This run uses the IHP SG13G2 PDK with a modified .lib file. The gates' delay, capacitance and power values were changed, so the results differ from those of the original IHP SG13G2. The other PDK files (.lef, .gds, wire RC) are unchanged.

<file path="src/rtl/code_lock_pkg.sv">
// Shared types and helpers for the parametrised serial code lock.
package code_lock_pkg;

    typedef enum logic [1:0] {
        IDLE    = 2'd0,
        ENTRY   = 2'd1,
        OPEN    = 2'd2,
        LOCKOUT = 2'd3
    } lock_state_t;

    // Counter/index width that never collapses to zero bits.
    function automatic int unsigned width_of(input int unsigned n);
        int unsigned w;
        w = $clog2(n);
        return (w < 1) ? 1 : w;
    endfunction

endpackage

</file>
<file path="src/rtl/code_lock_fsm_if.sv">
// Keypad-side and actuator-side signals of the code lock.
// CODE_LOCK_PROGRAM_EN adds the prog_valid/prog_code code-programming pair.
interface code_lock_fsm_if #(
    parameter int unsigned SYM_W    = 4,
    parameter int unsigned CODE_LEN = 4,
    parameter int unsigned MAX_FAIL = 3
) ();
    import code_lock_pkg::*;

    localparam int unsigned FCW = width_of(MAX_FAIL + 1);
    localparam int unsigned IW  = width_of(CODE_LEN);

    logic                key_valid;
    logic [SYM_W-1:0]    key_sym;
    logic                relock;
    logic                unlocked;
    logic                lockout;
    logic                fail;
    logic [FCW-1:0]      fail_count;
    logic [IW-1:0]       entry_idx;
`ifdef CODE_LOCK_PROGRAM_EN
    logic                        prog_valid;
    logic [SYM_W*CODE_LEN-1:0]   prog_code;

    modport master (
        output key_valid, key_sym, relock, prog_valid, prog_code,
        input  unlocked, lockout, fail, fail_count, entry_idx
    );
    modport slave (
        input  key_valid, key_sym, relock, prog_valid, prog_code,
        output unlocked, lockout, fail, fail_count, entry_idx
    );
`else
    modport master (
        output key_valid, key_sym, relock,
        input  unlocked, lockout, fail, fail_count, entry_idx
    );
    modport slave (
        input  key_valid, key_sym, relock,
        output unlocked, lockout, fail, fail_count, entry_idx
    );
`endif

endinterface

</file>
<file path="src/rtl/lock_timer.sv">
// Loadable down-counter shared by the open, lockout and entry-timeout phases.
module lock_timer #(
    parameter int unsigned W = 6
) (
    input  logic         clk,
    input  logic         reset,
    input  logic         load,
    input  logic [W-1:0] load_val,
    output logic [W-1:0] value,
    output logic         expired
);

    logic [W-1:0] value_q, value_d;

    always_comb begin
        value_d = value_q;
        if (load) begin
            value_d = load_val;
        end else if (value_q != '0) begin
            value_d = value_q - W'(1);
        end
    end

    always_ff @(posedge clk or negedge reset) begin
        if (!reset) begin
            value_q <= '0;
        end else begin
            value_q <= value_d;
        end
    end

    assign value   = value_q;
    assign expired = (value_q == '0);

endmodule

</file>
<file path="src/rtl/code_lock_fsm.sv">
// Serial code lock: symbol entry, bounded open window, failure count and timed lockout.
// Optional code programming while open is enabled by CODE_LOCK_PROGRAM_EN.
module code_lock_fsm
    import code_lock_pkg::*;
#(
    parameter int unsigned                   SYM_W          = 4,
    parameter int unsigned                   CODE_LEN       = 4,
    parameter logic [SYM_W*CODE_LEN-1:0]     DEFAULT_CODE   = 16'h1234,
    parameter int unsigned                   MAX_FAIL       = 3,
    parameter int unsigned                   OPEN_CYCLES    = 8,
    parameter int unsigned                   LOCKOUT_CYCLES = 32,
    parameter int unsigned                   TIMEOUT_CYCLES = 64
) (
    input logic           clk,
    input logic           reset,
    code_lock_fsm_if.slave bus
);

    localparam int unsigned CW   = SYM_W * CODE_LEN;
    localparam int unsigned FCW  = width_of(MAX_FAIL + 1);
    localparam int unsigned IW   = width_of(CODE_LEN);
    localparam int unsigned TMAX = (OPEN_CYCLES > LOCKOUT_CYCLES)
        ? ((OPEN_CYCLES > TIMEOUT_CYCLES) ? OPEN_CYCLES : TIMEOUT_CYCLES)
        : ((LOCKOUT_CYCLES > TIMEOUT_CYCLES) ? LOCKOUT_CYCLES : TIMEOUT_CYCLES);
    localparam int unsigned TW   = width_of(TMAX + 1);

    lock_state_t    state_q, state_d;
    logic [IW-1:0]  entry_idx_q, entry_idx_d;
    logic [FCW-1:0] fail_count_q, fail_count_d;
    logic           mismatch_q, mismatch_d;
    logic           fail_q, fail_d;
    logic           unlocked_q, lockout_q;
    logic           miss, is_last, prog_hit;
    logic           tmr_load, tmr_expired;
    logic [TW-1:0]  tmr_load_val, unused_tmr_value;
    logic [CW-1:0]  code_q;

    logic [CODE_LEN-1:0][SYM_W-1:0] code_syms;
    logic [SYM_W-1:0]               exp_sym;
    logic [IW-1:0]                  sym_pos;

`ifdef CODE_LOCK_PROGRAM_EN
    logic [CW-1:0] code_d;
    assign prog_hit = bus.prog_valid;

    always_ff @(posedge clk or negedge reset) begin
        if (!reset) begin
            code_q <= DEFAULT_CODE;
        end else begin
            code_q <= code_d;
        end
    end
`else
    assign prog_hit = 1'b0;
    assign code_q   = DEFAULT_CODE;
`endif

    // Symbol 0 (entered first) sits in the most significant slot.
    assign code_syms = code_q;
    assign sym_pos   = IW'(CODE_LEN - 1) - entry_idx_q;
    assign exp_sym   = code_syms[sym_pos];
    assign is_last   = (entry_idx_q == IW'(CODE_LEN - 1));
    assign miss      = mismatch_q | (bus.key_sym != exp_sym);

    lock_timer #(
        .W(TW)
    ) u_timer (
        .clk      (clk),
        .reset    (reset),
        .load     (tmr_load),
        .load_val (tmr_load_val),
        .value    (unused_tmr_value),
        .expired  (tmr_expired)
    );

    // Timer loads N-1 so a phase spans exactly N cycles before expiry is seen.
    always_comb begin
        state_d      = state_q;
        entry_idx_d  = entry_idx_q;
        mismatch_d   = mismatch_q;
        fail_count_d = fail_count_q;
        fail_d       = 1'b0;
        tmr_load     = 1'b0;
        tmr_load_val = '0;
`ifdef CODE_LOCK_PROGRAM_EN
        code_d       = code_q;
`endif
        unique case (state_q)
            IDLE, ENTRY: begin
                if (bus.key_valid) begin
                    if (is_last) begin
                        entry_idx_d = '0;
                        mismatch_d  = 1'b0;
                        if (!miss) begin
                            state_d      = OPEN;
                            fail_count_d = '0;
                            tmr_load     = 1'b1;
                            tmr_load_val = TW'(OPEN_CYCLES - 1);
                        end else begin
                            fail_d = 1'b1;
                            if (int'(fail_count_q) + 1 < int'(MAX_FAIL)) begin
                                fail_count_d = fail_count_q + FCW'(1);
                                state_d      = IDLE;
                            end else begin
                                fail_count_d = FCW'(MAX_FAIL);
                                state_d      = LOCKOUT;
                                tmr_load     = 1'b1;
                                tmr_load_val = TW'(LOCKOUT_CYCLES - 1);
                            end
                        end
                    end else begin
                        entry_idx_d  = entry_idx_q + IW'(1);
                        mismatch_d   = miss;
                        state_d      = ENTRY;
                        tmr_load     = 1'b1;
                        tmr_load_val = TW'(TIMEOUT_CYCLES - 1);
                    end
                end else if (state_q == ENTRY && tmr_expired) begin
                    state_d     = IDLE;
                    entry_idx_d = '0;
                    mismatch_d  = 1'b0;
                end
            end
            OPEN: begin
                if (prog_hit) begin
`ifdef CODE_LOCK_PROGRAM_EN
                    code_d = bus.prog_code;
`endif
                    tmr_load     = 1'b1;
                    tmr_load_val = TW'(OPEN_CYCLES - 1);
                end
                if (bus.relock || (tmr_expired && !prog_hit)) begin
                    state_d = IDLE;
                end
            end
            LOCKOUT: begin
                if (tmr_expired) begin
                    state_d      = IDLE;
                    fail_count_d = '0;
                end
            end
            default: state_d = IDLE;
        endcase
    end

    always_ff @(posedge clk or negedge reset) begin
        if (!reset) begin
            state_q      <= IDLE;
            entry_idx_q  <= '0;
            fail_count_q <= '0;
            mismatch_q   <= 1'b0;
            fail_q       <= 1'b0;
            unlocked_q   <= 1'b0;
            lockout_q    <= 1'b0;
        end else begin
            state_q      <= state_d;
            entry_idx_q  <= entry_idx_d;
            fail_count_q <= fail_count_d;
            mismatch_q   <= mismatch_d;
            fail_q       <= fail_d;
            unlocked_q   <= (state_d == OPEN);
            lockout_q    <= (state_d == LOCKOUT);
        end
    end

    assign bus.unlocked   = unlocked_q;
    assign bus.lockout    = lockout_q;
    assign bus.fail       = fail_q;
    assign bus.fail_count = fail_count_q;
    assign bus.entry_idx  = entry_idx_q;

endmodule

</file>
<file path="src/flat_wrapper.sv">
// flat-port wrapper written by rule: the top's interface ports become plain ports
module code_lock_fsm_flat import code_lock_pkg::*;
#(
    parameter int unsigned                   SYM_W          = 4,
    parameter int unsigned                   CODE_LEN       = 4,
    parameter logic [SYM_W*CODE_LEN-1:0]     DEFAULT_CODE   = 16'h1234,
    parameter int unsigned                   MAX_FAIL       = 3,
    parameter int unsigned                   OPEN_CYCLES    = 8,
    parameter int unsigned                   LOCKOUT_CYCLES = 32,
    parameter int unsigned                   TIMEOUT_CYCLES = 64
)
  (clk, reset, bus_key_valid, bus_key_sym, bus_relock, bus_unlocked, bus_lockout, bus_fail, bus_fail_count, bus_entry_idx);
  code_lock_fsm_if #(.SYM_W(SYM_W), .CODE_LEN(CODE_LEN), .MAX_FAIL(MAX_FAIL)) bus_i ();
  input logic clk;
  input logic reset;
  input wire logic [$bits(bus_i.key_valid)-1:0] bus_key_valid;
  input wire logic [$bits(bus_i.key_sym)-1:0] bus_key_sym;
  input wire logic [$bits(bus_i.relock)-1:0] bus_relock;
  output wire logic [$bits(bus_i.unlocked)-1:0] bus_unlocked;
  output wire logic [$bits(bus_i.lockout)-1:0] bus_lockout;
  output wire logic [$bits(bus_i.fail)-1:0] bus_fail;
  output wire logic [$bits(bus_i.fail_count)-1:0] bus_fail_count;
  output wire logic [$bits(bus_i.entry_idx)-1:0] bus_entry_idx;
  assign bus_i.key_valid = bus_key_valid;
  assign bus_i.key_sym = bus_key_sym;
  assign bus_i.relock = bus_relock;
  assign bus_unlocked = bus_i.unlocked;
  assign bus_lockout = bus_i.lockout;
  assign bus_fail = bus_i.fail;
  assign bus_fail_count = bus_i.fail_count;
  assign bus_entry_idx = bus_i.entry_idx;
  code_lock_fsm #(.SYM_W(SYM_W), .CODE_LEN(CODE_LEN), .DEFAULT_CODE(DEFAULT_CODE), .MAX_FAIL(MAX_FAIL), .OPEN_CYCLES(OPEN_CYCLES), .LOCKOUT_CYCLES(LOCKOUT_CYCLES), .TIMEOUT_CYCLES(TIMEOUT_CYCLES)) u_core (.clk(clk), .reset(reset), .bus(bus_i));
endmodule
</file>
<file path="config.mk">
export PLATFORM = ihp-sg13g2
export DESIGN_NAME = code_lock_fsm_flat
export DESIGN_NICKNAME = d
export VERILOG_FILES = /design/src/rtl/code_lock_pkg.sv /design/src/rtl/code_lock_fsm_if.sv /design/src/rtl/lock_timer.sv /design/src/rtl/code_lock_fsm.sv /design/src/flat_wrapper.sv
export SDC_FILE = /design/constraint.sdc
export NUM_CORES = 1
export LEC_CHECK = 0
export BUFFER_PORTS_ARGS = -buffer_cell sg13g2_buf_2
export CAP_MARGIN = 20
export CORE_MARGIN = 30
export CORE_UTILIZATION = 45
export CTS_BUF_LIST = sg13g2_buf_8
export DETAILED_ROUTE_END_ITERATION = 16
export LIB_FILES = /design/modified/sg13g2_stdcell_typ_1p20V_25C.lib
export PLACE_DENSITY_LB_ADDON = 0.12
export SYNTH_ARGS = -nofsm -noshare
export SYNTH_HDL_FRONTEND = slang
export SYNTH_HIERARCHICAL = 1
export SYNTH_SLANG_ARGS = --single-unit
</file>
<file path="constraint.sdc">
create_clock -name clk -period 1.3 [get_ports clk]
set_input_delay 0.26 -clock clk [delete_from_list [all_inputs] [get_ports clk]]
set_output_delay 0.26 -clock clk [all_outputs]
set_load 0.005 [all_outputs]
</file>
<file path="ihp-sg13g2_excerpts/config.mk">
# Some lines of ihp-sg13g2/config.mk
# A value set with ?= is a default, which the design's own settings replace.
export DONT_USE_CELLS += \
sg13g2_lgcp_1 \
sg13g2_sighold \
sg13g2_slgcp_1 \
sg13g2_dfrbp_2
export CORE_MARGIN ?= 17.5
export PLACE_DENSITY ?= 0.65
export MIN_ROUTING_LAYER    ?= Metal2
export MAX_ROUTING_LAYER    ?= Metal5
</file>
<file path="ihp-sg13g2_excerpts/tech.lef">
# Some lines of ihp-sg13g2/lef/sg13g2_tech.lef
LAYER Metal2
  TYPE ROUTING ;
  DIRECTION VERTICAL ;
  PITCH 0.48 ;
  WIDTH 0.20 ;
END Metal2
LAYER Metal3
  TYPE ROUTING ;
  DIRECTION HORIZONTAL ;
  PITCH 0.42 ;
  WIDTH 0.20 ;
END Metal3
LAYER Metal4
  TYPE ROUTING ;
  DIRECTION VERTICAL ;
  PITCH 0.48 ;
  WIDTH 0.20 ;
END Metal4
LAYER Metal5
  TYPE ROUTING ;
  DIRECTION HORIZONTAL ;
  PITCH 0.42 ;
  WIDTH 0.20 ;
END Metal5
# Some lines of ihp-sg13g2/lef/sg13g2_stdcell.lef
SITE CoreSite
  CLASS CORE ;
  SIZE 0.48 BY 3.78 ;
END CoreSite
</file>
<file path="ihp-sg13g2_excerpts/setRC.tcl">
# Some lines of ihp-sg13g2/setRC.tcl
# Resistance in kohm and capacitance in pF, per um of wire. Final timing uses extracted values instead.
set_layer_rc -layer Metal2 -resistance 2.53519E-03 -capacitance 1.69121E-04
set_layer_rc -layer Metal3 -resistance 1.54329E-03 -capacitance 1.82832E-04
set_layer_rc -layer Metal4 -resistance 6.31424E-04 -capacitance 1.66454E-04
set_layer_rc -layer Metal5 -resistance 6.84051E-04 -capacitance 8.57431E-05
set_wire_rc -signal -resistance 2.07259E-03 -capacitance 1.73072E-04
set_wire_rc -clock -resistance 2.48603E-03 -capacitance 1.44812E-04
</file>
<file path="ihp-sg13g2_excerpts/modified/cells.lib">
/* Modified .lib (not the original IHP SG13G2 values) */
/* Excerpt of the modified library that the flow read. Cells: for some kinds of gate, the type with
   the most instances after synthesis (run 1). It also covers part of the worst setup path after
   synthesis (run 1). Delay tables are given for some arcs of that path, cut to the rows and columns
   near its slews and loads. Of an arc's conditions, only those that set its delay on the path are
   kept. Further tables are examples, with their first few index points only. Other cells,
   attributes and tables are omitted. */
/* /design/modified/sg13g2_stdcell_typ_1p20V_25C.lib (modified) */
library (sg13g2_stdcell_typ_1p20V_25C) {
  delay_model : table_lookup;
  capacitive_load_unit (1,pf);
  leakage_power_unit : "1pW";
  time_unit : "1ns";
  voltage_unit : "1V";
  nom_voltage : 1.2;
  power_lut_template (POWER_7x7ds1) {
    variable_1 : input_transition_time;
    variable_2 : total_output_net_capacitance;
  }
  lu_table_template (TIMING_DELAY_7x7ds1) {
    variable_1 : input_net_transition;
    variable_2 : total_output_net_capacitance;
  }
  power_lut_template (passive_POWER_7x1ds1) {
    variable_1 : input_transition_time;
  }
  cell (sg13g2_a21oi_1) {
    area : 9.072;
    cell_leakage_power : 146.531;
    pin (Y) {
      direction : "output";
      function : "!((A1*A2)+B1)";
      timing () {
        related_pin : "A1";
        timing_sense : negative_unate;
        timing_type : combinational;
        cell_rise (TIMING_DELAY_7x7ds1) {
          index_1 ("0.0186, 0.0966");
          index_2 ("0.001, 0.0234, 0.039");
          values ( \
            "0.0272079, 0.103648, 0.155867", \
            "0.0421357, 0.122474, 0.174939" \
          );
        }
      }
      timing () {
        related_pin : "B1";
        timing_sense : negative_unate;
        timing_type : combinational;
        when : "(A1 * !A2)";
        cell_fall (TIMING_DELAY_7x7ds1) {
          index_1 ("0.0186, 0.0966, 0.174");
          index_2 ("0.001, 0.0234, 0.039");
          values ( \
            "0.0129114, 0.0431248, 0.0632664", \
            "0.0255481, 0.0699033, 0.0918036", \
            "0.0322726, 0.089911, 0.115586" \
          );
        }
      }
    }
    pin (A1) {
      direction : "input";
      capacitance : 0.00421949;
      rise_capacitance : 0.00418029;
      fall_capacitance : 0.00425869;
    }
    pin (A2) {
      direction : "input";
      capacitance : 0.00426929;
      rise_capacitance : 0.00433415;
      fall_capacitance : 0.00420442;
    }
    pin (B1) {
      direction : "input";
      capacitance : 0.00402961;
      rise_capacitance : 0.00412832;
      fall_capacitance : 0.00393091;
    }
  }
  cell (sg13g2_and2_1) {
    area : 9.072;
    cell_leakage_power : 181.645;
    pin (X) {
      direction : "output";
      function : "(A*B)";
    }
    pin (A) {
      direction : "input";
      capacitance : 0.00373756;
      rise_capacitance : 0.00374022;
      fall_capacitance : 0.00373489;
    }
    pin (B) {
      direction : "input";
      capacitance : 0.0037281;
      rise_capacitance : 0.00380656;
      fall_capacitance : 0.00364963;
    }
  }
  cell (sg13g2_and4_1) {
    area : 14.5152;
    pin (X) {
      direction : "output";
      function : "(A*B*C*D)";
      timing () {
        related_pin : "B";
        timing_sense : positive_unate;
        timing_type : combinational;
        cell_rise (TIMING_DELAY_7x7ds1) {
          index_1 ("0.0186, 0.0966");
          index_2 ("0.001, 0.0234");
          values ( \
            "0.13779, 0.227661", \
            "0.16961, 0.259789" \
          );
        }
      }
    }
    pin (A) {
      direction : "input";
      capacitance : 0.00348356;
      rise_capacitance : 0.00346391;
      fall_capacitance : 0.00350322;
    }
    pin (B) {
      direction : "input";
      capacitance : 0.00366881;
      rise_capacitance : 0.00371948;
      fall_capacitance : 0.00361813;
    }
    pin (C) {
      direction : "input";
      capacitance : 0.00366205;
      rise_capacitance : 0.00372641;
      fall_capacitance : 0.00359769;
    }
    pin (D) {
      direction : "input";
      capacitance : 0.00367375;
      rise_capacitance : 0.00375198;
      fall_capacitance : 0.0035955;
    }
  }
  cell (sg13g2_buf_1) {
    area : 7.2576;
    pin (X) {
      direction : "output";
      function : "A";
      timing () {
        related_pin : "A";
        timing_sense : positive_unate;
        timing_type : combinational;
        cell_rise (TIMING_DELAY_7x7ds1) {
          index_1 ("0.0966, 0.174, 0.3294");
          index_2 ("0.0234, 0.039, 0.0648");
          values ( \
            "0.123859, 0.160086, 0.219693", \
            "0.141747, 0.177905, 0.237612", \
            "0.168244, 0.204334, 0.263772" \
          );
        }
      }
    }
    pin (A) {
      direction : "input";
      capacitance : 0.0026029;
      rise_capacitance : 0.00263664;
      fall_capacitance : 0.00256916;
    }
  }
  cell (sg13g2_buf_8) {
    area : 23.5872;
    cell_leakage_power : 1142.94;
    pin (X) {
      direction : "output";
      function : "A";
    }
    pin (A) {
      direction : "input";
      capacitance : 0.00985065;
      rise_capacitance : 0.0100152;
      fall_capacitance : 0.00968613;
    }
  }
  cell (sg13g2_dfrbpq_1) {
    area : 48.9888;
    cell_leakage_power : 924.034;
    pin (Q) {
      direction : "output";
      function : "IQ";
      timing () {
        related_pin : "CLK";
        timing_sense : non_unate;
        timing_type : rising_edge;
        cell_rise (TIMING_DELAY_7x7ds1) {
          index_1 ("0.0186, 0.0966, 0.174");
          index_2 ("0.0234, 0.039, 0.0648");
          values ( \
            "0.223772, 0.267521, 0.340109", \
            "0.262299, 0.306165, 0.378392", \
            "0.288102, 0.331958, 0.404174" \
          );
        }
      }
    }
    pin (CLK) {
      direction : "input";
      capacitance : 0.00315744;
      rise_capacitance : 0.00338506;
      fall_capacitance : 0.00289187;
      internal_power () {
        rise_power (passive_POWER_7x1ds1) {
          index_1 ("0.0186, 0.0966, 0.174");
          values ( \
            "0.0110468, 0.0106605, 0.0106869" \
          );
        }
      }
    }
    pin (D) {
      direction : "input";
      capacitance : 0.00161837;
      rise_capacitance : 0.00160686;
      fall_capacitance : 0.00162988;
    }
    pin (RESET_B) {
      direction : "input";
      capacitance : 0.00579879;
      rise_capacitance : 0.00581011;
      fall_capacitance : 0.00578935;
    }
    ff (IQ,IQN) {
      clear : "RESET_B'";
      clocked_on : "CLK";
      next_state : "D";
    }
  }
  cell (sg13g2_inv_1) {
    area : 5.4432;
    cell_leakage_power : 74.3438;
    pin (Y) {
      direction : "output";
      function : "!(A)";
      timing () {
        related_pin : "A";
        timing_sense : negative_unate;
        timing_type : combinational;
        cell_rise (TIMING_DELAY_7x7ds1) {
          index_1 ("0.0186, 0.0966, 0.174");
          index_2 ("0.001, 0.0234, 0.039");
          values ( \
            "0.0135727, 0.056032, 0.0845704", \
            "0.02629, 0.0840701, 0.113746", \
            "0.0326431, 0.10628, 0.139416" \
          );
        }
      }
    }
    pin (A) {
      direction : "input";
      capacitance : 0.00321154;
      rise_capacitance : 0.0032695;
      fall_capacitance : 0.0031536;
    }
  }
  cell (sg13g2_mux2_1) {
    area : 18.144;
    cell_leakage_power : 226.632;
    pin (X) {
      direction : "output";
      function : "(!S*A0)+(S*A1)";
      timing () {
        related_pin : "S";
        timing_sense : negative_unate;
        timing_type : combinational;
        when : "(A0 * !A1)";
        cell_fall (TIMING_DELAY_7x7ds1) {
          index_1 ("0.0966, 0.174, 0.3294");
          index_2 ("0.001, 0.0234, 0.039");
          values ( \
            "0.146193, 0.202297, 0.233109", \
            "0.164276, 0.22028, 0.251218", \
            "0.190215, 0.246299, 0.277152" \
          );
        }
      }
    }
    pin (A0) {
      direction : "input";
      capacitance : 0.00411521;
      rise_capacitance : 0.00417805;
      fall_capacitance : 0.00405236;
    }
    pin (A1) {
      direction : "input";
      capacitance : 0.00426922;
      rise_capacitance : 0.00433181;
      fall_capacitance : 0.00420663;
    }
    pin (S) {
      direction : "input";
      capacitance : 0.00747446;
      rise_capacitance : 0.00754295;
      fall_capacitance : 0.00740596;
    }
  }
  cell (sg13g2_nand2_1) {
    area : 7.2576;
    cell_leakage_power : 82.8705;
    pin (Y) {
      direction : "output";
      function : "!(A*B)";
      internal_power () {
        related_pin : "B";
        rise_power (POWER_7x7ds1) {
          index_1 ("0.0186, 0.0966");
          index_2 ("0.001, 0.0234");
          values ( \
            "0.00201406, 0.00216639", \
            "0.00185655, 0.00202584" \
          );
        }
      }
    }
    pin (A) {
      direction : "input";
      capacitance : 0.00294365;
      rise_capacitance : 0.00298619;
      fall_capacitance : 0.0029011;
    }
    pin (B) {
      direction : "input";
      capacitance : 0.00303768;
      rise_capacitance : 0.00315795;
      fall_capacitance : 0.0029174;
    }
  }
  cell (sg13g2_nand2b_2) {
    area : 14.5152;
    pin (Y) {
      direction : "output";
      function : "!(!A_N*B)";
      timing () {
        related_pin : "A_N";
        timing_sense : positive_unate;
        timing_type : combinational;
        cell_rise (TIMING_DELAY_7x7ds1) {
          index_1 ("0.0186, 0.0966, 0.174");
          index_2 ("0.001, 0.0468, 0.078");
          values ( \
            "0.0733324, 0.147128, 0.194151", \
            "0.115899, 0.190374, 0.23742", \
            "0.144657, 0.220355, 0.26722" \
          );
        }
      }
    }
    pin (A_N) {
      direction : "input";
      capacitance : 0.00224367;
      rise_capacitance : 0.00227673;
      fall_capacitance : 0.00221063;
    }
    pin (B) {
      direction : "input";
      capacitance : 0.00572797;
      rise_capacitance : 0.00582255;
      fall_capacitance : 0.0056334;
    }
  }
  cell (sg13g2_nor2_1) {
    area : 7.2576;
    cell_leakage_power : 143.458;
    pin (Y) {
      direction : "output";
      function : "!(A+B)";
      timing () {
        related_pin : "A";
        timing_sense : negative_unate;
        timing_type : combinational;
        cell_rise (TIMING_DELAY_7x7ds1) {
          index_1 ("0.0186, 0.0966");
          index_2 ("0.001, 0.0234, 0.039");
          values ( \
            "0.0373336, 0.153896, 0.233799", \
            "0.0583934, 0.181596, 0.261768" \
          );
        }
      }
    }
    pin (A) {
      direction : "input";
      capacitance : 0.00349678;
      rise_capacitance : 0.00346401;
      fall_capacitance : 0.00352956;
    }
    pin (B) {
      direction : "input";
      capacitance : 0.00335692;
      rise_capacitance : 0.00344169;
      fall_capacitance : 0.00327214;
    }
  }
  cell (sg13g2_o21ai_1) {
    area : 9.072;
    cell_leakage_power : 129.173;
    pin (Y) {
      direction : "output";
      function : "!((A1+A2)*B1)";
      timing () {
        related_pin : "A1";
        timing_sense : negative_unate;
        timing_type : combinational;
        cell_rise (TIMING_DELAY_7x7ds1) {
          index_1 ("0.0186, 0.0966");
          index_2 ("0.001, 0.0234");
          values ( \
            "0.0421101, 0.140885", \
            "0.0600694, 0.1613" \
          );
        }
      }
      internal_power () {
        related_pin : "B1";
        rise_power (POWER_7x7ds1) {
          index_1 ("0.0186, 0.0966, 0.174");
          index_2 ("0.001, 0.0234, 0.039");
          values ( \
            "0.00112199, 0.00146223, 0.00145718", \
            "0.00102038, 0.00130586, 0.00133168", \
            "0.00111862, 0.00121003, 0.00130036" \
          );
        }
      }
    }
    pin (A1) {
      direction : "input";
      capacitance : 0.00498989;
      rise_capacitance : 0.00512699;
      fall_capacitance : 0.0048528;
    }
    pin (A2) {
      direction : "input";
      capacitance : 0.00494409;
      rise_capacitance : 0.00522076;
      fall_capacitance : 0.00466742;
    }
    pin (B1) {
      direction : "input";
      capacitance : 0.00475025;
      rise_capacitance : 0.00488344;
      fall_capacitance : 0.00461707;
    }
  }
  cell (sg13g2_or4_1) {
    area : 14.5152;
    cell_leakage_power : 167.547;
    pin (X) {
      direction : "output";
      function : "(A+B+C+D)";
      timing () {
        related_pin : "A";
        timing_sense : positive_unate;
        timing_type : combinational;
        cell_rise (TIMING_DELAY_7x7ds1) {
          index_1 ("0.0186, 0.0966");
          index_2 ("0.001, 0.0234");
          values ( \
            "0.071603, 0.145422", \
            "0.117268, 0.190925" \
          );
        }
      }
    }
    pin (A) {
      direction : "input";
      capacitance : 0.00307954;
      rise_capacitance : 0.00309521;
      fall_capacitance : 0.00306387;
    }
    pin (B) {
      direction : "input";
      capacitance : 0.00297161;
      rise_capacitance : 0.00301338;
      fall_capacitance : 0.00292985;
    }
    pin (C) {
      direction : "input";
      capacitance : 0.00293262;
      rise_capacitance : 0.00299329;
      fall_capacitance : 0.00287197;
    }
    pin (D) {
      direction : "input";
      capacitance : 0.00283493;
      rise_capacitance : 0.00295902;
      fall_capacitance : 0.00271083;
    }
  }
  cell (sg13g2_tielo) {
    area : 7.2576;
    cell_leakage_power : 95.4492;
    pin (L_LO) {
      direction : "output";
      function : "0";
    }
  }
  cell (sg13g2_xnor2_1) {
    area : 14.5152;
    cell_leakage_power : 364.214;
    pin (Y) {
      direction : "output";
      function : "!(A^B)";
      timing () {
        related_pin : "A";
        timing_sense : non_unate;
        timing_type : combinational;
        cell_rise (TIMING_DELAY_7x7ds1) {
          index_1 ("0.0186, 0.0966");
          index_2 ("0.001, 0.0234");
          values ( \
            "0.0522203, 0.178958", \
            "0.0786603, 0.20984" \
          );
        }
      }
    }
    pin (A) {
      direction : "input";
      capacitance : 0.00618397;
      rise_capacitance : 0.00622048;
      fall_capacitance : 0.00614746;
    }
    pin (B) {
      direction : "input";
      capacitance : 0.00559714;
      rise_capacitance : 0.00562057;
      fall_capacitance : 0.00557371;
    }
  }
}
</file>
(results with the modified .lib)
### Cells and area after synthesis (run 1), for the excerpt's cell types

Cells by type:

| cell | count | area (µm²) |
|---|---|---|
| dfrbpq_1 | 17 | 832.8 |
| o21ai_1 | 15 | 136.1 |
| nand2_1 | 10 | 72.6 |
| a21oi_1 | 8 | 72.6 |
| nor2_1 | 8 | 58.1 |
| inv_1 | 8 | 43.5 |
| nand2b_2 | 2 | 29.0 |
| or4_1 | 2 | 29.0 |
| and2_1 | 2 | 18.1 |
| buf_8 | 1 | 23.6 |
| mux2_1 | 1 | 18.1 |
| and4_1 | 1 | 14.5 |
| xnor2_1 | 1 | 14.5 |
| buf_1 | 1 | 7.3 |
| tielo | 1 | 7.3 |
| other types (14) | 35 | 380.9 |
| all cells | 113 | 1,758.1 |

### Slew, load and delay along the worst setup path after synthesis (run 1)

No wires, ideal clock.

| start of the path | value |
|---|---|
| path kind | reg2reg |
| clock arrival at the launching flip-flop | 0.0000 ns |

Arcs:

| cell | pins | edges | input slew (ns) | fanout | load capacitance (pF) | cell delay (ns) |
|---|---|---|---|---|---|---|
| dfrbpq_1 | CLK to Q | rise to rise | 0.0000 | 7 | 0.0268 | 0.2242 |
| nand2b_2 | A_N to Y | rise to rise | 0.1180 | 2 | 0.0089 | 0.1368 |
| and4_1 | B to X | rise to rise | 0.0425 | 2 | 0.0079 | 0.1753 |
| a21oi_1 | B1 to Y | rise to fall | 0.0623 | 3 | 0.0134 | 0.0411 |
| a21oi_1 | A1 to Y | fall to rise | 0.0646 | 10 | 0.0306 | 0.1389 |
| buf_1 | A to X | rise to rise | 0.1605 | 10 | 0.0373 | 0.1708 |
| mux2_1 | S to X | rise to fall | 0.1330 | 1 | 0.0016 | 0.1563 |

| at the end point | value |
|---|---|
| data arrival time | 1.0433 ns |
| data required time | 1.1780 ns |
| setup slack | 0.1347 ns |

(results with the modified .lib)
==> out/results.tsv, run 1 <==
metric	value	unit
Final ANT Viol Nets	0	
Worst Path Required	1.30	ns
worst-path fanout max	7	
crit path kind	reg2reg	
CP max stage delay	0.25	ns
die boundary height	123	um
Metal2 global-route usage	7.54	%
area leader, netlist	dfrbpq_1	
Critical Path AT	1.17	ns
Multi-input gate area	829	sq um
Slew headroom	91.6	%
Hold Crit Class	reg2reg	
iteration-0 DRC count of the detailed router	35	
post-synth cell types	29	
power density over cell area	1080	nW/um^2
Fillers	209	
GP Congestion	0.493	
Metal3 Use GR	4.68	%
H-tree Lvls	2	
DIE AREA	15000	sq um
post-synthesis simple-gate area fraction	29.1	%
Vias/cell	6.05	
Reg area	833	sq um
Main synth FF type	dfrbpq_1	
WL final	3.12	mm
Worst setup EP type	register	
CTS Sinks	17	
Worst-Margin Slew	0.211	ns
final setup vio count	0	
TritonRoute pass-1 iters	4	
Metal4 Use GR	0	%
core area	3740	sq um
FF+latch count, synth	17	
vias post-DR	847	
Crit-path slowest cell	dfrbpq_1	
top cell type's share of synthesized area	47.4	%
CP most frequent cell	a21oi_1	
f_max	854	MHz
grt ovf	0	
Port Buffer Count	14	
synthesized cell area	1760	sq um
largest cells by area after synthesis	dfrbpq_1 47%, o21ai_1 7.7%, a21oi_1 4.1%, nand2_1 4.1%, nor2_1 3.3%	
status	completed	
commonest cells after routing, fill and taps aside	17 x dfrbpq_1, 15 x buf_2, 15 x o21ai_1	
max-fanout violation count	0	
skew final	0.00346	ns
Slew Limit Fails	0	
Mapped Cells	113	
Syn Area/Cell	15.6	sq um
Setup Slack @ Placement	0.115	ns
initial core utilization	46.9	%
vias in the first global route	872	
Worst-path clk slew	0.02	ns
CTS tree	done	
initial antenna violation count	0	
unrepaired setup endpoints after global routing	no	
Net Count, Synth	121	
Inserted Diodes	0	
largest family of logic cells by synthesized area	simple AND/OR/NAND/NOR gates	
Post-DP HPWL	2.34	mm
Root Driver	buf_8	
post-layout min period	1.17	ns
VDD IR max	8.57	mV
Hold Buf Count CTS	0	
# Taps	0	
sequential share of the synthesized area	47.4	%
max cap viols	0	
final worst slack	0.129	ns
Die W	123	um
setup bufs post-CTS	0	
Leakage	192	nW
Setup TNS	0	ns
post-CTS sizing	0	
Synth warnings	5	
# DRC	0	
mux contribution to synthesized area	1.03	%
DR WL/cell	22.3	um
Final period util	90.0	%
IO Pins	15	
Setup crit start kind	register	
first-pass GRT wire length	5.05	mm
CP delay by family, top	simple AND/OR/NAND/NOR gates	
worst skew pair latency	0.12	ns
Final Hold Vio Count	0	
complex-gate fraction of the synthesized area	16.2	%
XOR/XNOR Fraction of Synth Area	0.826	%
share of cells above drive strength 1	17.9	%
CTS max path bufs	2	
row count	16	
synth-to-layout area growth	15.7	%
critical path cell sequence	nand2b_2, and4_1, a21oi_1, a21oi_1, buf_1, or2_2, o21ai_1	
WP buf/inv	1	
most common cell after layout, fill and taps aside	dfrbpq_1	
gr busiest metal	Metal2	
Pwr Total	2.19	mW
pin count of the biggest net entering global routing	8	
Layout Nets	147	
Total GRT Usage	2.98	%
CTS Buf Count	5	
path summary, 6_finish.rpt:
kind                                                      from                                   to  slack (ns)  depth (start not counted)
setup / recovery           u_core/bus.entry_idx[1]$_DFFE_PN0P_  u_core/u_timer/value[0]$_DFFE_PN0P_        0.13                          7
hold / removal                   u_core/mismatch_q$_DFFE_PN0P_        u_core/mismatch_q$_DFFE_PN0P_        0.31                          2
setup reg to reg           u_core/bus.entry_idx[1]$_DFFE_PN0P_  u_core/u_timer/value[0]$_DFFE_PN0P_        0.13                          7
hold reg to reg                  u_core/mismatch_q$_DFFE_PN0P_        u_core/mismatch_q$_DFFE_PN0P_        0.31                          2
max in group asynchronous                                reset        u_core/mismatch_q$_DFFE_PN0P_        0.72                          2
min in group asynchronous                                reset          u_core/state_q[1]$_DFF_PN0_        0.34                          1
final cells by class:
| type | instances | area share (%) |
|---|---|---|
| flip-flops and latches | 17 | 40.9 |
| multi-input cells | 84 | 40.8 |
| repair buffers | 22 | 9.19 |
| clock buffers | 5 | 5.80 |
| inverters | 8 | 2.14 |
| clock inverters | 3 | 0.803 |
| tie cells | 1 | 0.357 |
state kept, by name (all words and copies together), names as in the netlist:
register,flops
u_core/u_timer/value,7
u_core/mismatch_q,1
u_core/bus.unlocked,1
u_core/bus.lockout,1
u_core/state_q,2
u_core/bus.fail,1
u_core/bus.entry_idx,2
u_core/bus.fail_count,2
worst min-delay path, delay by kind of cell (launching register included):
family | cells | cell delay, ns
DFF | 1 | 0.20
AOI/OAI and AO/OA | 1 | 0.05
and+or+nand+nor | 1 | 0.03
logic make-up after synthesis:
logic type | Yosys count
AO/OA/AOI/OAI | 29
buffers and inverters | 11
XOR/XNOR | 1
flip-flops | 17
multiplexers | 1
AND/OR/NAND/NOR | 53
other | 1
per-stage QoR:
step	util [%]	instances	hold WS (ns)	cell area [sq um]
floorplan	-	113	0.281	1760
global placement	50.7	132	0.294	1900
detailed placement	50.7	132	0.300	1900
CTS	54.3	140	0.307	2030
global route	54.3	140	0.328	2030
finish	54.3	140	0.307	2030
metal layers:
| metal | up-vias | routed length [um] |
|---|---|---|
| Metal5 | - | 0 |
| Metal4 | 0 | 15 |
| Metal3 | 8 | 1370 |
| Metal2 | 381 | 1730 |
| Metal1 | 458 | - |
cell usage after synthesis, types with 3 or more instances:
library cell	n
inv_1	8
nand3b_1	3
o21ai_1	15
nor2b_1	5
a21oi_1	8
nor2_1	8
nand2b_1	5
nor4_1	4
dfrbpq_1	17
nand2_1	10
nand3_1	3
report_power, final:
| part | switching (mW) | internal [mW] |
|---|---|---|
| Sequential | 0.177 | 1.03 |
| Combinational | 0.354 | 0.254 |
| Clock | 0.170 | 0.208 |
Note: power is estimated with default switching activity, not from simulation.
==> run 2: changes to the inputs <==
--- a/config.mk
+++ b/config.mk
@@ -14,4 +14,5 @@
 export LIB_FILES = /design/modified/sg13g2_stdcell_typ_1p20V_25C.lib
 export PLACE_DENSITY_LB_ADDON = 0.12
+export RECOVER_POWER = 25
 export SYNTH_ARGS = -nofsm -noshare
 export SYNTH_HDL_FRONTEND = slang
==> constraint.sdc (replaced) <==
create_clock -name clk -period 1.3 [get_ports clk]
set_input_delay 0.13 -clock clk [delete_from_list [all_inputs] [get_ports clk]]
set_output_delay 0.13 -clock clk [all_outputs]
set_load 0.005 [all_outputs]
(results with the modified .lib)
==> run 2 against run 1 <==
  * First-iteration DRC count up 20%
  * Count of clock-buffer cells in the layout unchanged
  * Power down 1.2%
  * Worst hold slack worse by 0.12 ns
  * Clock power down 2%
  * Via count down 4.1%
  * Sequential power about the same
  * Worst setup slack better by 0.00051 ns
  * Flip-flop and latch count unchanged
  * Combinational power down 3.8%
  * Critical endpoint is now u_core/u_timer/value[3]$_DFFE_PN0P_
  * Largest power group unchanged
==> out/results.tsv, run 2 (synthesis gave the netlist of run 1 again) <==
metric	value	unit
status	completed	
Critical Path AT	1.17	ns
DIE AREA	15000	sq um
Hold Crit Class	in2reg	
f_max	855	MHz
H-tree Lvls	2	
Multi-input gate area	829	sq um
non-filler cells, final	140	
hold path depth	4	
TritonRoute pass-1 iters	4	
Vias/cell	5.80	
placed instance count	132	
Worst Path Required	1.30	ns
crit path kind	reg2reg	
Final ANT Viol Nets	0	
WL final	3.02	mm
CTS Sinks	17	
Final period util	90.0	%
row count	16	
CTS Buf Count	5	
synth-to-layout area growth	15.5	%
Worst-Margin Slew	0.196	ns
Final Hold Vio Count	0	
vias in the first global route	884	
initial core utilization	46.9	%
share of cells above drive strength 1	16.4	%
Setup crit start kind	register	
worst skew pair latency	0.12	ns
Reg-to-Reg Start	u_core/bus.entry_idx[1]$_DFFE_PN0P_	
origin of the worst min-delay path	bus_relock	
Root Driver	buf_8	
Fillers	216	
first-pass GRT wire length	5.03	mm
hold slack	0.184	ns
Inserted Diodes	0	
# DRC	0	
IO Pins	15	
Setup Slack @ Placement	0.125	ns
Slew Limit Fails	0	
Die W	123	um
worst-path fanout max	8	
grt ovf	0	
CTS max path bufs	2	
internal reg-to-reg setup slack	0.13	ns
Layout Nets	147	
Leakage	191	nW
core area	3740	sq um
Reg area	833	sq um
power density over cell area	1070	nW/um^2
unrepaired setup endpoints after global routing	no	
Total GRT Usage	3.01	%
GP Congestion	0.502	
R2R cell count	8	
post-layout min period	1.17	ns
vias post-DR	812	
Port Buffer Count	14	
max cap viols	0	
final setup vio count	0	
worst flop-to-flop path endpoint	u_core/u_timer/value[3]$_DFFE_PN0P_	
final worst slack	0.130	ns
Worst setup EP type	register	
Worst Hold Endpoint	u_core/bus.unlocked$_DFF_PN0_	
initial antenna violation count	0	
post-CTS sizing	0	
Hold Buf Count CTS	0	
Worst-path clk slew	0.02	ns
most common cell after layout, fill and taps aside	dfrbpq_1	
pin count of the biggest net entering global routing	9	
# Taps	0	
iteration-0 DRC count of the detailed router	42	
die boundary height	123	um
skew final	0.00179	ns
Setup TNS	0	ns
max-fanout violation count	0	
DR WL/cell	21.6	um
CTS tree	done	
design area	2030	sq um
Post-DP Area	1900	sq um
commonest cells after routing, fill and taps aside	17 x dfrbpq_1, 15 x o21ai_1, 13 x buf_2	
Post-DP HPWL	2.38	mm
setup bufs post-CTS	0	
max reg flops	7	
VDD IR max	7.42	mV
Slew headroom	92.2	%
## run 2: worst max path at each step
stage                                                   start                                  end  slack (ns)  cells past startpoint
after floorplan           u_core/bus.entry_idx[1]$_DFFE_PN0P_  u_core/u_timer/value[2]$_DFFE_PN0P_        0.13                      6
after global placement    u_core/bus.entry_idx[1]$_DFFE_PN0P_  u_core/u_timer/value[3]$_DFFE_PN0P_        0.17                      8
after detailed placement  u_core/bus.entry_idx[1]$_DFFE_PN0P_  u_core/u_timer/value[3]$_DFFE_PN0P_        0.12                      8
after CTS                 u_core/bus.entry_idx[1]$_DFFE_PN0P_  u_core/u_timer/value[3]$_DFFE_PN0P_        0.12                      8
after global routing      u_core/bus.entry_idx[1]$_DFFE_PN0P_  u_core/u_timer/value[3]$_DFFE_PN0P_        0.03                      8
final                     u_core/bus.entry_idx[1]$_DFFE_PN0P_  u_core/u_timer/value[3]$_DFFE_PN0P_        0.13                      8
## run 2: report_power, final
group          internal (mW)  switching, mW  total [mW]
clock                  0.208          0.165       0.373
combinational          0.251          0.334       0.585
sequential              1.03          0.180        1.21
total                   1.49          0.678        2.16
## run 2: cell type report
class / instances / area share [%]
clock inverter: 3 / 0.804
tie: 1 / 0.357
clock buffer: 5 / 5.81
sequential: 17 / 41.0
multi-input combinational: 84 / 40.8
inverter: 8 / 2.14
timing repair buffer: 22 / 9.03
## run 2: stage by stage
step | util [%] | power (mW)
detailed placement | 50.7 | 1.81
global placement | 50.7 | 1.80
CTS | 54.3 | 2.19
global route | 54.2 | 2.32
finish | 54.2 | 2.16
floorplan | - | 1.63
## run 2: metal layers
layer | up-vias | global-route usage (%) | wire length, um
Metal5 | - | 0 | 0
Metal4 | 0 | 0 | 9
Metal3 | 6 | 4.82 | 1330
Metal2 | 344 | 7.51 | 1680
Metal1 | 462 | - | -
## run 2: critical path, stage by stage, from the launching register on
cell,delay [ns]
dfrbpq_1,0.24
nand2b_2,0.14
and4_1,0.18
a21oi_1,0.05
a21oi_1,0.10
buf_1,0.15
buf_1,0.10
a22oi_1,0.04
nand2b_1,0.04
==> run 3: changes to the inputs <==
- CORE_AREA: not set -> 30 30 93 96
- CORE_MARGIN: 30 -> not set
- CORE_UTILIZATION: 45 -> not set
- DIE_AREA: not set -> 0 0 123 126
(results with the modified .lib)
==> run 3 against run 2 <==
  * Maximum frequency decreased by 0.82%
  * Worst setup slack worse by 0.0096 ns
  * Combinational power up 7.5%
  * Critical path type unchanged
  * Sequential share of layout area fell by 0.15 points
==> out/results.tsv, run 3 (synthesis gave the netlist of run 1 again) <==
metric	value	unit
status	completed	
Port Buffer Count	14	
Root Driver	buf_8	
GP Congestion	0.476	
Die W	123	um
CTS Sinks	17	
Layout Nets	148	
Worst Path Required	1.30	ns
initial core utilization	43.8	%
Final Hold Vio Count	0	
Post-DP Area	1910	sq um
hold path depth	4	
R2R cell count	7	
vias post-DR	889	
iteration-0 DRC count of the detailed router	38	
worst-path fanout max	8	
most common cell after layout, fill and taps aside	dfrbpq_1	
post-layout min period	1.18	ns
Inserted Diodes	0	
CTS Buf Count	5	
Slew headroom	92.2	%
Hold Buf Count CTS	0	
core area	4010	sq um
max-fanout violation count	0	
commonest cells after routing, fill and taps aside	17 x dfrbpq_1, 15 x o21ai_1, 13 x buf_2	
DIE AREA	15500	sq um
DR WL/cell	23.3	um
Critical Path AT	1.18	ns
Post-DP HPWL	2.60	mm
power density over cell area	1080	nW/um^2
Leakage	211	nW
Fillers	254	
unrepaired setup endpoints after global routing	no	
Final ANT Viol Nets	0	
Crit. path cell count	7	
Crit-path slowest cell	dfrbpq_1	
Total GRT Usage	3.05	%
Worst-path clk slew	0.02	ns
CTS tree	done	
skew final	0.00263	ns
TritonRoute pass-1 iters	4	
CP most frequent cell	a21oi_1	
Setup TNS	0	ns
CTS max path bufs	2	
setup bufs post-CTS	0	
critical path cell sequence	inv_1, nor4_1, a21oi_1, a21oi_1, buf_1, nand2b_1, o21ai_1	
Worst-Margin Slew	0.195	ns
die boundary height	126	um
grt ovf	0	
vias in the first global route	843	
hold slack	0.204	ns
# Taps	0	
Final period util	90.7	%
crit path kind	reg2reg	
Hold Crit Class	in2reg	
post-CTS sizing	0	
synth-to-layout area growth	15.9	%
VDD IR max	11.2	mV
pin count of the biggest net entering global routing	9	
worst skew pair latency	0.12	ns
WP buf/inv	2	
CP delay by family, top	simple AND/OR/NAND/NOR gates	
first-pass GRT wire length	5.21	mm
IO Pins	15	
WL final	3.28	mm
# DRC	0	
Setup crit start kind	register	
Worst setup EP type	register	
CP max stage delay	0.25	ns
row count	17	
Pwr Total	2.20	mW
Vias/cell	6.30	
final setup vio count	0	
f_max	848	MHz
Slew Limit Fails	0	
share of cells above drive strength 1	16.3	%
H-tree Lvls	2	
design area	2040	sq um
initial antenna violation count	0	
max reg flops	7	
max cap viols	0	
-- run 3: cell type report --
cell class,count,area [sq um],share of cell area [%]
Multi-Input combinational cell,84,829,40.7
Inverter,8,43.5,2.14
Tie cell,1,7.26,0.356
Timing Repair Buffer,23,191,9.35
Sequential cell,17,833,40.9
Clock inverter,3,16.3,0.801
Clock buffer,5,118,5.79
-- run 3: worst paths after layout --
path / from / to / slack, ns
worst max-delay path: u_core/bus.entry_idx[0]$_DFFE_PN0P_ / u_core/u_timer/value[1]$_DFFE_PN0P_ / 0.12
worst max register to register: u_core/bus.entry_idx[0]$_DFFE_PN0P_ / u_core/u_timer/value[1]$_DFFE_PN0P_ / 0.12
min in group asynchronous: reset / u_core/state_q[1]$_DFF_PN0_ / 0.29
max in group asynchronous: reset / u_core/u_timer/value[3]$_DFFE_PN0P_ / 0.77
worst min register to register: u_core/bus.fail_count[0]$_DFFE_PN0P_ / u_core/bus.fail_count[1]$_DFFE_PN0P_ / 0.31
worst min-delay path: bus_relock / u_core/bus.unlocked$_DFF_PN0_ / 0.20
-- run 3: per-layer routing --
layer | GRT usage, % | vias up | routed length (um)
Metal2 | 8.43 | 407 | 1910
Metal3 | 4.30 | 18 | 1290
Metal4 | 0 | 0 | 84
Metal5 | 0 | - | 0
Metal1 | - | 464 | -
-- run 3: through the flow --
step | util [%] | worst slack [ns] | cells
finish | 50.8 | 0.120 | 141
global route | 50.8 | 0.00814 | 141
CTS | 50.9 | 0.131 | 141
detailed placement | 47.5 | 0.140 | 133
global placement | 47.5 | 0.156 | 133
floorplan | - | 0.135 | 113
-- run 3: where the power goes --
| group | internal, mW | switching, mW |
|---|---|---|
| clock | 0.208 | 0.163 |
| sequential | 1.03 | 0.175 |
| combinational | 0.255 | 0.373 |
| total | 1.49 | 0.712 |
-- run 3: tightest hold or removal path: stages --
cell	delay (ns)
buf_2	0.05
inv_1	0.02
nand3b_1	0.04
o21ai_1	0.04
